## src/rtl/outc_credit_link.sv

```systemverilog
// Router output-channel stage: registers crossbar flits onto the link, tracks per-VC credits
// and packet locks for the neighbour's VC FIFOs. Optional flit counter under OUTC_STAT_EN.
module outc_credit_link #(
  parameter int unsigned ROUTERID      = 0,
  parameter int unsigned PCHID         = 0,
  parameter int unsigned DEPTH         = 4,
  parameter int unsigned VCH_WIDTH     = 4,
  parameter int unsigned VCH_WIDTH_NUM = 2,
  parameter int unsigned DATA_WIDTH    = 32,
  parameter int unsigned TYPE_MSB      = 31,
  parameter int unsigned TYPE_LSB      = 29
) (
  input  logic                     clk,
  input  logic                     reset,
  input  logic                     ivalid,
  input  logic [VCH_WIDTH_NUM-1:0] ivch,
  input  logic [DATA_WIDTH-1:0]    idata,
  input  logic [VCH_WIDTH-1:0]     iack,
  output logic                     ovalid,
  output logic [VCH_WIDTH_NUM-1:0] ovch,
  output logic [DATA_WIDTH-1:0]    odata,
  output logic [VCH_WIDTH-1:0]     ordy,
  output logic [VCH_WIDTH-1:0]     olck,
  output logic                     err,
  output logic [15:0]              flit_cnt
);

  localparam int unsigned CW = $clog2(DEPTH + 1);
  localparam int unsigned TW = TYPE_MSB - TYPE_LSB + 1;

  localparam logic [TW-1:0] TYPE_NONE     = TW'(0);
  localparam logic [TW-1:0] TYPE_HEAD     = TW'(1);
  localparam logic [TW-1:0] TYPE_BODY     = TW'(2);
  localparam logic [TW-1:0] TYPE_TAIL     = TW'(3);
  localparam logic [CW-1:0] CREDIT_FULL   = CW'(DEPTH);

  typedef enum logic {LkFree, LkBusy} lock_e;

  logic [VCH_WIDTH-1:0][CW-1:0] credit_q, credit_d;
  lock_e [VCH_WIDTH-1:0]        lock_q, lock_d;
  logic                         ovalid_q;
  logic [VCH_WIDTH_NUM-1:0]     ovch_q;
  logic [DATA_WIDTH-1:0]        odata_q;
  logic [VCH_WIDTH-1:0]         ordy_q;
  logic                         err_q;

  logic [TW-1:0]        flit_type;
  logic [CW-1:0]        sel_credit;
  lock_e                sel_lock;
  logic                 accept;
  logic                 drop_err;
  logic                 lock_err;
  logic [VCH_WIDTH-1:0] ack_err;
  logic                 err_event;
  logic                 dec;

  always_comb begin
    flit_type  = idata[TYPE_MSB:TYPE_LSB];
    sel_credit = credit_q[ivch];
    sel_lock   = lock_q[ivch];
    accept     = ivalid && (sel_credit != '0) && (flit_type != TYPE_NONE);
    drop_err   = ivalid && (sel_credit == '0);

    // Spend and return on the same VC in one cycle cancel out, even at full credit.
    credit_d = credit_q;
    ack_err  = '0;
    dec      = 1'b0;
    for (int v = 0; v < VCH_WIDTH; v++) begin
      dec = accept && (ivch == VCH_WIDTH_NUM'(v));
      case ({iack[v], dec})
        2'b10: begin
          if (credit_q[v] == CREDIT_FULL) ack_err[v] = 1'b1;
          else                            credit_d[v] = credit_q[v] + CW'(1);
        end
        2'b01:   credit_d[v] = credit_q[v] - CW'(1);
        default: credit_d[v] = credit_q[v];
      endcase
    end

    lock_d   = lock_q;
    lock_err = 1'b0;
    if (accept) begin
      case (flit_type)
        TYPE_HEAD: begin
          if (sel_lock == LkBusy) lock_err = 1'b1;
          else                    lock_d[ivch] = LkBusy;
        end
        TYPE_TAIL: begin
          if (sel_lock == LkBusy) lock_d[ivch] = LkFree;
          else                    lock_err = 1'b1;
        end
        TYPE_BODY: begin
          if (sel_lock == LkFree) lock_err = 1'b1;
        end
        // Single-flit packets must not interleave into an open packet.
        default: begin
          if (sel_lock == LkBusy) lock_err = 1'b1;
        end
      endcase
    end

    err_event = drop_err || (|ack_err) || lock_err;
  end

  always_ff @(posedge clk or negedge reset) begin
    if (!reset) begin
      for (int v = 0; v < VCH_WIDTH; v++) begin
        credit_q[v] <= CREDIT_FULL;
        lock_q[v]   <= LkFree;
      end
      ovalid_q <= 1'b0;
      ovch_q   <= '0;
      odata_q  <= '0;
      ordy_q   <= '1;
      err_q    <= 1'b0;
    end else begin
      credit_q <= credit_d;
      lock_q   <= lock_d;
      ovalid_q <= accept;
      if (accept) ovch_q <= ivch;
      odata_q  <= accept ? idata : '0;
      for (int v = 0; v < VCH_WIDTH; v++) begin
        ordy_q[v] <= (credit_d[v] != '0);
      end
      err_q    <= err_q || err_event;
    end
  end

  always_comb begin
    for (int v = 0; v < VCH_WIDTH; v++) begin
      olck[v] = (lock_q[v] == LkBusy);
    end
  end

  assign ovalid = ovalid_q;
  assign ovch   = ovch_q;
  assign odata  = odata_q;
  assign ordy   = ordy_q;
  assign err    = err_q;

`ifdef OUTC_STAT_EN
  logic [15:0] cnt_q, cnt_d;

  always_comb begin
    cnt_d = cnt_q;
    if (ovalid_q && (cnt_q != 16'hFFFF)) cnt_d = cnt_q + 16'd1;
  end

  always_ff @(posedge clk or negedge reset) begin
    if (!reset) cnt_q <= '0;
    else        cnt_q <= cnt_d;
  end

  assign flit_cnt = cnt_q;
`else
  assign flit_cnt = '0;
`endif

`ifndef SYNTHESIS
  always_ff @(posedge clk) begin
    if (reset && err_event) begin
      $display("outc_credit_link r%0d p%0d: protocol error (drop=%0b ack=%b lock=%0b) at %0t",
               ROUTERID, PCHID, drop_err, ack_err, lock_err, $time);
    end
  end
`endif

endmodule

```

## config.mk

```make
export PLATFORM = asap7
export DESIGN_NAME = outc_credit_link
export DESIGN_NICKNAME = d
export VERILOG_FILES = /design/src/rtl/outc_credit_link.sv
export SDC_FILE = /design/constraint.sdc
export NUM_CORES = 1
export LEC_CHECK = 0
export BUFFER_PORTS_ARGS = -buffer_cell BUFx3_ASAP7_75t_R
export CAP_MARGIN = 10
export CORE_MARGIN = 2
export CORE_UTILIZATION = 32
export CORNER = TC
export DETAILED_ROUTE_END_ITERATION = 8
export GPL_ROUTABILITY_DRIVEN = 0
export PLACE_DENSITY_LB_ADDON = 0.08
export SLEW_MARGIN = 20
export SYNTH_ARGS = -nofsm -noshare
export SYNTH_HDL_FRONTEND = slang
export SYNTH_SLANG_ARGS = --single-unit
```

## constraint.sdc

```tcl
# times in ps, capacitances in fF
create_clock -name clk -period 695 [get_ports clk]
set_input_delay 139 -clock clk [delete_from_list [all_inputs] [get_ports clk]]
set_output_delay 139 -clock clk [all_outputs]
set_load 5 [all_outputs]
```

* After elaboration in Yosys (flattened, before gate mapping)
Cells that the tools add are included.
** Storage, ports and cells
- Flip-flop bits (word level) :: 56
- Latch bits :: 0
- Memory bits (writable) :: 0
- ROM bits :: 0
- Bits of input ports :: 41
- Output and inout port bits :: 60
- Memories kept :: 0
** Operators by class
- Add/sub/neg operators :: 8
- Multipliers :: 0
- Div/mod/pow operators :: 0
- Magnitude comparators :: 2
- Eq/ne operators :: 20
- Shift-type cells :: 0
- Multiplexer cells :: 30
- Bitwise logic cells :: 3
- Reduce and logical (&&, ||, !) cells :: 23
** Operators with widths (number)
- 2-to-1 mux 32 bit :: 1
- one-hot mux 3 bit (2 select lines) :: 4
- nonzero test 3 bit :: 6
- 2-to-1 mux 3 bit :: 5
- 2-to-1 mux 1 bit :: 14
- adder 3 x 1 -> 3 bit (second input constant) :: 4
- == test 2 bit (second input constant) :: 6
- == test 3 bit (second input constant) :: 4
- subtractor 3 x 1 -> 3 bit (second input constant) :: 4
- == test 2 x 1 -> 1 bit (second input constant) :: 5
- logical AND 1 bit :: 8
- 2-to-1 mux 4 bit :: 2
- one-hot mux 4 bit (2 select lines) :: 1
- binary-select mux 3 bit (select 2 bit) :: 1
- == test 3 x 2 -> 1 bit (second input constant) :: 2
- AND 4 bit :: 1
- != test 2 bit (second input constant) :: 2
- NOT 4 bit :: 1
- OR 4 bit :: 1
- AND reduction 4 bit :: 1
- OR reduction 4 bit :: 1
- == test 3 x 1 -> 1 bit (second input constant) :: 1
- logical NOT 3 bit :: 1
- logical OR 1 bit :: 3
- other kinds (7) :: 7

* Longest topological paths before layout
Gate-level depths: netlist of run 1.
- Word-level depth :: 12
- Depth in mapped cells :: 10
- Gate-level depth less buffers :: 7

* Least setup slack after synthesis of run 1
No wires, ideal clock.
- Kind :: input -> register
- Start :: input port ivch[1]
- End :: register ordy_q[3] (netlist: ordy[3])
- Library setup time :: 18.8 ps
- Arrival :: 361.5 ps
- Data required time :: 676.2 ps
- Setup slack :: 314.6 ps
- Cell stages on the path :: 9
- Path buffers :: 2
- Cells stage by stage :: BUFx6f -> INVx3 -> OA211x2 -> OA31x2 -> BUFx6f -> AND4x2 -> AO32x1 -> XNOR2x1 -> OR3x1
** RTL lines
- from (decl) :: line 16 : input logic [VCH_WIDTH_NUM-1:0] ivch,
- to (signal, indexed assignment) :: line 123 : ordy_q[v] <= (credit_d[v] != '0);
- to (decl) :: line 44 : logic [VCH_WIDTH-1:0] ordy_q;

* Worst setup path in the final report of run 1
- Start :: input port ivch[1]
- End :: register lock_q, in the netlist olck[2]
** On the way
- Cells in the longest elaborated chain, start to end :: 8
- Elaborated cells on any way between the ends :: 21
** RTL lines
- less-than comparator 2 x 3 -> 1 bit (implied by the code) or greater-or-equal comparator 2 x 1 -> 1 bit (tied branches) :: line 86, 89
- logical AND 1 bit (implied by the code) :: line 86, 89
- 2-to-1 mux 1 bit (implied by the code) :: line 86, 89
- demux 1 bit (select 2 bit) :: line 86, 89
- NOT 4 bit (no source line)
- AND 4 bit (no source line)
- 2-to-1 mux 4 bit :: line 89 : if (sel_lock == LkBusy) lock_d[ivch] = LkFree;
- one-hot mux 4 bit (2 select lines) :: line 83 : case (flit_type)
- to (signal, indexed assignment) :: line 109 : lock_q[v] <= LkFree;
- to (signal assigned) :: line 118 : lock_q <= lock_d;
- to (decl) :: line 40 : lock_e [VCH_WIDTH-1:0] lock_q, lock_d;
Parallel ways exist; a longest one is shown, timed or not. The select of a mux whose other input is x is not followed.
A chain may end at the register's enable or synchronous reset.

==> results of run 1 <==
final cells by class:
class	count	area share
clock buffers	5	0.009720
clock inverters	2	0.002777
inverters	64	0.05415
multi-input cells	143	0.2835
flip-flops and latches	56	0.4043
well taps	82	0.04554
tie cells	72	0.05998
repair buffers	84	0.1400
routing by layer:
metal	global-route usage	vias up
M1	-	1077
M2	0.1070	1475
M3	0.07791	140
M4	0.02041	44
M5	0.01846	0
M6	0	0
M7	0	-
path summary, 6_finish.rpt:
kind                        startpoint          end  slack, ps  cells after the start
hold / removal                 olck[2]      olck[2]         64                      1
hold reg to reg                olck[2]      olck[2]         64                      1
max in group asynchronous        reset      ordy[0]        496                      1
setup / recovery               ivch[1]      olck[2]        267                      8
min in group asynchronous        reset  credit_q[7]        100                      1
setup reg to reg           credit_q[1]      olck[2]        293                      7
state kept, by name, indices dropped and copies added, names as in the netlist:
register	cells
credit_q	12
err	1
odata	32
olck	4
ordy	4
ovalid	1
ovch	2
where the power goes:
part	switching (W)	leakage (nW)	internal (W)
sequential	0.0000226	9.28	0.000107
combinational	0.0000695	26.0	0.0000656
clock	0.0000290	0.750	0.0000144
total	0.000121	36.1	0.000187
critical path, stage by stage:
cell and delay (ps):
BUFx3 27, AND2x2 37, AO22x2 30, OA31x2 91, AND2x2 45, AND3x1 54, AND4x1 41, AOI21x1 10
cells by family (layout without fill, tap and decap cells):
logic type,count (synthesis),in the layout,share of synthesized area
compound gates,34,34,0.09727
xor+xnor,12,12,0.04721
buf+inv,89,155,0.1186
flops,56,56,0.5169
other cells,2,72,0.002130
simple gates,97,97,0.2180
stage by stage:
step	cell area, µm²	instances	total power, W	hold slack, ps	setup slack (ps)
floorplan	44.13	360	0.0002383	61.77	314.6
global placement	51.85	501	0.0002677	65.61	203.3
detailed placement	51.85	501	0.0002683	65.83	198.3
CTS	52.50	508	0.0003114	64.48	262.2
global route	52.50	508	0.0003215	69.48	251.0
finish	52.50	508	0.0003078	64.02	267.3
cell usage after synthesis:
master	number
INVx1	62
DFFASRHQNx1	56
AND2x2	39
BUFx2	19
AND3x1	15
NAND2x1	11
NOR2x1	11
XNOR2x2	11
AO21x1	9
OR3x1	7
AO32x1	5
OA211x2	5
OA21x2	5
AND4x1	4
AOI21x1	4
BUFx3	4
NAND3x1	4
OA31x2	3
AND5x1	2
BUFx6f	2
OR4x1	2
AND4x2	1
AO221x1	1
AO22x2	1
INVx2	1
INVx3	1
OAI21x1	1
OR2x2	1
TIEHIx1	1
TIELOx1	1
XNOR2x1	1
==> impl_metrics.json, run 1 <==
{
  "status": "finished, final reports clean",
  "port_buffers": 84,
  "yosys.area.top_type": "DFFASRHQNx1",
  "grt_pass1_vias": 2615,
  "cts_max_level": 2,
  "dr.pass1.iters": 4,
  "cts_buffers": 5,
  "synth_area_leaders": "DFFASRHQNx1 52%, AND2x2 8.3%, INVx1 6.6%, XNOR2x2 4.3%, BUFx2 3.4%",
  "drt_wl_total_um": 885,
  "fin_nets": 467,
  "fin_crit_ps": 427.7,
  "cts_sinks": 56,
  "clk_pin_slew_ps": 30,
  "n_antenna_cell": 0,
  "ctsResizeCount": 0,
  "relSlewSlack": 0.3825,
  "final.setup.tns_ps": 0,
  "fmax_mhz": 2338,
  "track_usage": 0.04520,
  "vias": 2736,
  "wl_per_cell_um": 1.742,
  "slew_violations": 0,
  "path_class": "primary input to register",
  "clock_latency_ps": 59,
  "hp-class": "register to register",
  "root_buffer": "BUFx4",
  "die_area_um2": 235.0,
  "drt-m2-wl_um": 388,
  "hpwlAfterDp_um": 699.9,
  "critPathRequiredTime_ps": 749,
  "final_common_cell": "BUFx3",
  "multi_input_area_um2": 14.89,
  "start_util": 0.3303,
  "ir_worst_vdd_uv": 2039,
  "ys_seq_elements": 56,
  "cts_hold_buf": 0,
  "tightestPinTransition_ps": 197.6,
  "cap_violations": 0,
  "synth_cell_types": 31,
  "p_leak_nw": 36.07,
  "cts.path.max_buffers": 2,
  "grt_max_degree": 57,
  "finalCritPeriodShare": 0.6154,
  "seq_area_um2": 21.23,
  "fp.coreArea_um2": 124.3,
  "endpoint_kind": "register",
  "vias_per_cell": 5.386,
  "wl_m4_um": 88,
  "grt_pass1_wl_um": 1353,
  "die_h_um": 15.33,
  "area_growth_pct": 27.83,
  "hold_viol": 0,
  "skew_ps": 4.289,
  "wl_m3_um": 346,
  "mostFrequentLayoutCells": "84 x BUFx3, 62 x INVx1, 56 x DFFASRHQNx1, 56 x TIEHIx1, 39 x AND2x2",
  "rsz0062_at_grt": "no",
  "top_layer": "M5",
  "syn_inst": 290,
  "pwr_density_cell_mw_per_mm2": 5863,
  "arrival_ps": 482,
  "synth.cell_area_um2": 41.07,
  "io_pins": 101,
  "startpoint_type": "primary input",
  "cts_tree": "done",
  "fill_cells": 677,
  "synthDominantCellAreaShare": 0.5169,
  "setup_viol": 0,
  "cp_max_fo": 46,
  "postCtsSetupBuffers": 0,
  "drc_errors": 0,
  "drtAntennaViolNets": 0,
  "yosys_warnings": 1,
  "synth_area_per_cell_um2": 0.1416,
  "fp.dieW_um": 15.33,
  "drtIter0Drc": 68,
  "yosysSeqAreaShare": 0.5169,
  "final_util": 0.4223,
  "rows": 41,
  "drive_above_1_share": 0.3732,
  "grt_overflow": 0
}
Note: power is estimated with default switching activity, not from simulation.
==> run 2, diff against run 1 <==
==> constraint.sdc (replaced) <==
# times in ps, capacitances in fF
create_clock -name clk -period 390 [get_ports clk]
set_input_delay 78 -clock clk [delete_from_list [all_inputs] [get_ports clk]]
set_output_delay 78 -clock clk [all_outputs]
set_load 5 [all_outputs]
==> impl_metrics.json, run 2 (synthesis gave the netlist of run 1 again) <==
{
  "status": "finished, final reports clean",
  "die_h_um": 15.33,
  "hold_start": "idata[25]",
  "pwr_density_cell_mw_per_mm2": 10620,
  "seq_area_um2": 21.23,
  "vias": 2774,
  "rows": 41,
  "drt_wl_total_um": 907,
  "setup_viol": 0,
  "n_antenna_cell": 0,
  "hpwlAfterDp_um": 722.5,
  "slowest_stage": "DFFASRHQNx1",
  "multi_input_area_um2": 14.89,
  "ctsResizeCount": 0,
  "cts_max_level": 2,
  "postCtsSetupBuffers": 0,
  "grt_max_degree": 57,
  "hp-class": "primary input to register",
  "drt-m2-wl_um": 400,
  "finalCritPeriodShare": 0.8777,
  "drive_above_1_share": 0.3791,
  "arrival_ps": 400,
  "fin_nets": 471,
  "postPlaceCellArea_um2": 52.20,
  "cts_tree": "done",
  "path_class": "register to register",
  "drc_errors": 0,
  "mostFrequentLayoutCells": "88 x BUFx3, 62 x INVx1, 56 x DFFASRHQNx1, 56 x TIEHIx1, 39 x AND2x2",
  "cp_max_fo": 12,
  "wl_m4_um": 93,
  "endpoint_kind": "register",
  "place_ws_ps": 19.50,
  "p_leak_nw": 36.80,
  "root_buffer": "BUFx4",
  "cap_violations": 0,
  "worstReg2RegStart": "credit_q[9]",
  "crit_start": "credit_q[9]",
  "drtAntennaViolNets": 0,
  "rsz0062_at_grt": "no",
  "die_area_um2": 235.0,
  "cts_buffers": 5,
  "clk_pin_slew_ps": 30,
  "grtUsagem2": 0.1110,
  "grtUsagem4": 0.02551,
  "setup_slack_ps": 47.69,
  "dr.pass1.iters": 3,
  "vias_per_cell": 5.418,
  "fp.dieW_um": 15.33,
  "startpoint_type": "register",
  "final_util": 0.4262,
  "grt_pass1_vias": 2589,
  "ir_worst_vdd_uv": 4011,
  "grt_pass1_wl_um": 1384,
  "skew_ps": 4.138,
  "fin_area_um2": 53.00,
  "path_cells": "NAND3x1, AO22x2, OA31x2, AND2x2, AND3x1, AND4x1, AOI21x1",
  "cpPeakStageDelay_ps": 91,
  "drtIter0Drc": 54,
  "clock_latency_ps": 60,
  "slew_violations": 0,
  "fin_crit_ps": 342.3,
  "fp.coreArea_um2": 124.3,
  "grtUsagem3": 0.07856,
  "cts_sinks": 56,
  "rrSetupSlack_ps": 48,
  "cts_hold_buf": 0,
  "area_growth_pct": 29.04,
  "port_buffers": 84,
  "final.setup.tns_ps": 0,
  "hold_viol": 0,
  "fmax_mhz": 2921,
  "fin_hold_ws_ps": 31.03,
  "track_usage": 0.04696,
  "critPathRequiredTime_ps": 448,
  "wl_m3_um": 353,
  "fill_cells": 689,
  "tightestPinTransition_ps": 194.7,
  "grt-busiest-layer": "M2",
  "relSlewSlack": 0.3916,
  "wl_per_cell_um": 1.771,
  "final_common_cell": "BUFx3",
  "io_pins": 101,
  "cts.path.max_buffers": 2,
  "grt_overflow": 0,
  "start_util": 0.3303,
  "largest_reg_flops": 32
}
[run 2: where the power goes]
group / internal (W) / switching [W] / total [W]
logic: 0.000119 / 0.000127 / 0.000246
registers: 0.000190 / 0.0000378 / 0.000228
clock network: 0.0000355 / 0.0000535 / 0.0000890
[run 2: path summary, 6_finish.rpt]
path | end | cells after the start
setup / recovery | olck[2] | 7
max in group asynchronous | ordy[0] | 1
setup reg to reg | olck[2] | 7
hold reg to reg | olck[2] | 1
hold / removal | odata[25] | 2
min in group asynchronous | credit_q[7] | 1
[run 2: routing by layer]
layer / part of all wire / up-vias
M3: 0.39 / 135
M2: 0.44 / 1509
M5: 0.065 / 0
M7: 0 / -
M1: - / 1084
M4: 0.10 / 46
M6: 0 / 0
[run 2: area by class of cell]
type / instances / area share
clock buffers: 6 / 0.01348
clock inverters: 1 / 0.001651
inverters: 64 / 0.05365
multi-input cells: 143 / 0.2809
flip-flops and latches: 56 / 0.4006
well taps: 82 / 0.04512
tie cells: 72 / 0.05942
repair buffers: 88 / 0.1453
[run 2: critical path, delay by kind of cell, from the launching register on]
| kind | cells | cell delay [ps] |
|---|---|---|
| simple gates | 4 | 154 |
| compound gates | 3 | 92 |
| flops | 1 | 91 |
[run 2: stage by stage]
| step | std cells | power (W) |
|---|---|---|
| after floorplan | 360 | 0.0004246 |
| after CTS | 512 | 0.0005709 |
| after global placement | 505 | 0.0004805 |
| after detailed placement | 505 | 0.0004814 |
| final | 512 | 0.0005627 |
| after global routing | 512 | 0.0005892 |
==> run 3, diff against run 2 <==
--- a/config.mk
+++ b/config.mk
@@ -8,7 +8,7 @@
 export BUFFER_PORTS_ARGS = -buffer_cell BUFx3_ASAP7_75t_R
 export CAP_MARGIN = 10
 export CORE_MARGIN = 2
-export CORE_UTILIZATION = 32
+export CORE_UTILIZATION = 47
 export CORNER = TC
 export DETAILED_ROUTE_END_ITERATION = 8
 export GPL_ROUTABILITY_DRIVEN = 0
==> impl_metrics.json, run 3 (synthesis gave the netlist of run 1 again) <==
{
  "start_util": 0.4817,
  "track_usage": 0.05715,
  "fill_cells": 496,
  "io_pins": 101,
  "grt_pass1_vias": 2569,
  "clk_pin_slew_ps": 54,
  "fp.dieW_um": 13.35,
  "hp-class": "primary input to register",
  "mostFrequentLayoutCells": "88 x BUFx3, 62 x INVx1, 56 x DFFASRHQNx1, 56 x TIEHIx1, 39 x AND2x2",
  "endpoint_kind": "register",
  "pwr_density_cell_mw_per_mm2": 10630,
  "finalCritPeriodShare": 0.8857,
  "fp.coreArea_um2": 85.26,
  "drtAntennaViolNets": 0,
  "root_buffer": "BUFx2",
  "area_growth_pct": 28.01,
  "p_total_w": 0.0005587,
  "cts_tree": "done",
  "tightestPinTransition_ps": 181.3,
  "startpoint_type": "register",
  "setup_viol": 0,
  "grt_overflow": 0,
  "die_area_um2": 178.2,
  "grt_pass1_wl_um": 1326,
  "cts_buffers": 5,
  "port_buffers": 84,
  "dr.pass1.iters": 2,
  "cts_max_level": 2,
  "status": "finished, final reports clean",
  "die_h_um": 13.35,
  "fin_crit_ps": 345.4,
  "hpwlAfterDp_um": 674.6,
  "rows": 34,
  "vias": 2807,
  "final_cells": 499,
  "clock_latency_ps": 62,
  "skew_ps": 8.331,
  "p_leak_nw": 36.72,
  "hold_viol": 0,
  "cap_violations": 0,
  "drt_wl_total_um": 838,
  "fin_nets": 471,
  "arrival_ps": 406,
  "postCtsSetupBuffers": 0,
  "rrSetupSlack_ps": 45,
  "rsz0062_at_grt": "no",
  "cts.path.max_buffers": 2,
  "seq_area_um2": 21.23,
  "fmax_mhz": 2895,
  "vias_per_cell": 5.625,
  "placed_cells": 491,
  "drc_errors": 0,
  "cts_hold_buf": 0,
  "largest_reg_flops": 32,
  "multi_input_area_um2": 14.89,
  "ctsResizeCount": 0,
  "relSlewSlack": 0.4333,
  "drtIter0Drc": 77,
  "final_common_cell": "BUFx3",
  "critPathRequiredTime_ps": 450,
  "final.setup.tns_ps": 0,
  "wl_per_cell_um": 1.679,
  "drive_above_1_share": 0.3805,
  "ir_worst_vdd_uv": 3007,
  "cts_sinks": 56,
  "n_antenna_cell": 0,
  "path_class": "register to register",
  "cp_max_fo": 12,
  "slew_violations": 0,
  "grt_max_degree": 57
}
[run 3: changes by cell type in the layout (fill, tap and decap cells not counted), sizes merged]
cell,delta
INV,+1
[run 3: worst max-delay path: stages (launching register included)]
cell and delay, ps:
DFFASRHQNx1 96, NAND3x1 29, AO22x2 32, OA31x2 49
AND2x2 31, AND3x1 53, AND4x1 41, AOI21x1 10
[run 3: cell type report]
type | count | area share
clock buffers | 6 | 0.01082
clock inverters | 2 | 0.004160
inverters | 64 | 0.05408
repair buffers | 88 | 0.1464
tie cells | 72 | 0.05990
flip-flops and latches | 56 | 0.4038
well taps | 68 | 0.03771
multi-input cells | 143 | 0.2831
[run 3: through the flow]
| stage | hold slack (ps) | utilization | setup WS, ps | instance area (µm²) |
|---|---|---|---|---|
| 3_3_place_gp | 65.87 | 0.6074 | 26.06 | 51.79 |
| 4_1_cts | 22.44 | 0.6166 | 43.46 | 52.58 |
| 3_5_place_dp | 65.01 | 0.6074 | 21.59 | 51.79 |
| 2_1_floorplan | 51.33 | - | 70.64 | 44.13 |
| 5_1_grt | 16.83 | 0.6166 | 32.01 | 52.58 |
| 6_report | 24.17 | 0.6166 | 44.57 | 52.58 |
[run 3: report_power, final]
| group | switching [W] | internal (W) | total, W |
|---|---|---|---|
| logic | 0.000127 | 0.000119 | 0.000246 |
| clock network | 0.0000574 | 0.0000278 | 0.0000852 |
| registers | 0.0000381 | 0.000189 | 0.000227 |
| total | 0.000222 | 0.000336 | 0.000559 |
[run 3: per-layer routing]
| layer | global-route usage | wire (µm) |
|---|---|---|
| M3 | 0.09992 | 359 |
| M5 | 0.02497 | 59 |
| M4 | 0.02482 | 97 |
| M6 | 0 | 0 |
| M2 | 0.1329 | 322 |
| M7 | 0 | 0 |
[run 3: final timing paths]
kind / from / endpoint / depth (start not counted)
max in group asynchronous: reset / credit_q[11] / 1
worst max-delay path: credit_q[9] / olck[2] / 7
worst min register to register: olck[2] / olck[2] / 1
worst min-delay path: idata[11] / odata[11] / 2
worst max register to register: credit_q[9] / olck[2] / 7
min in group asynchronous: reset / odata[17] / 1
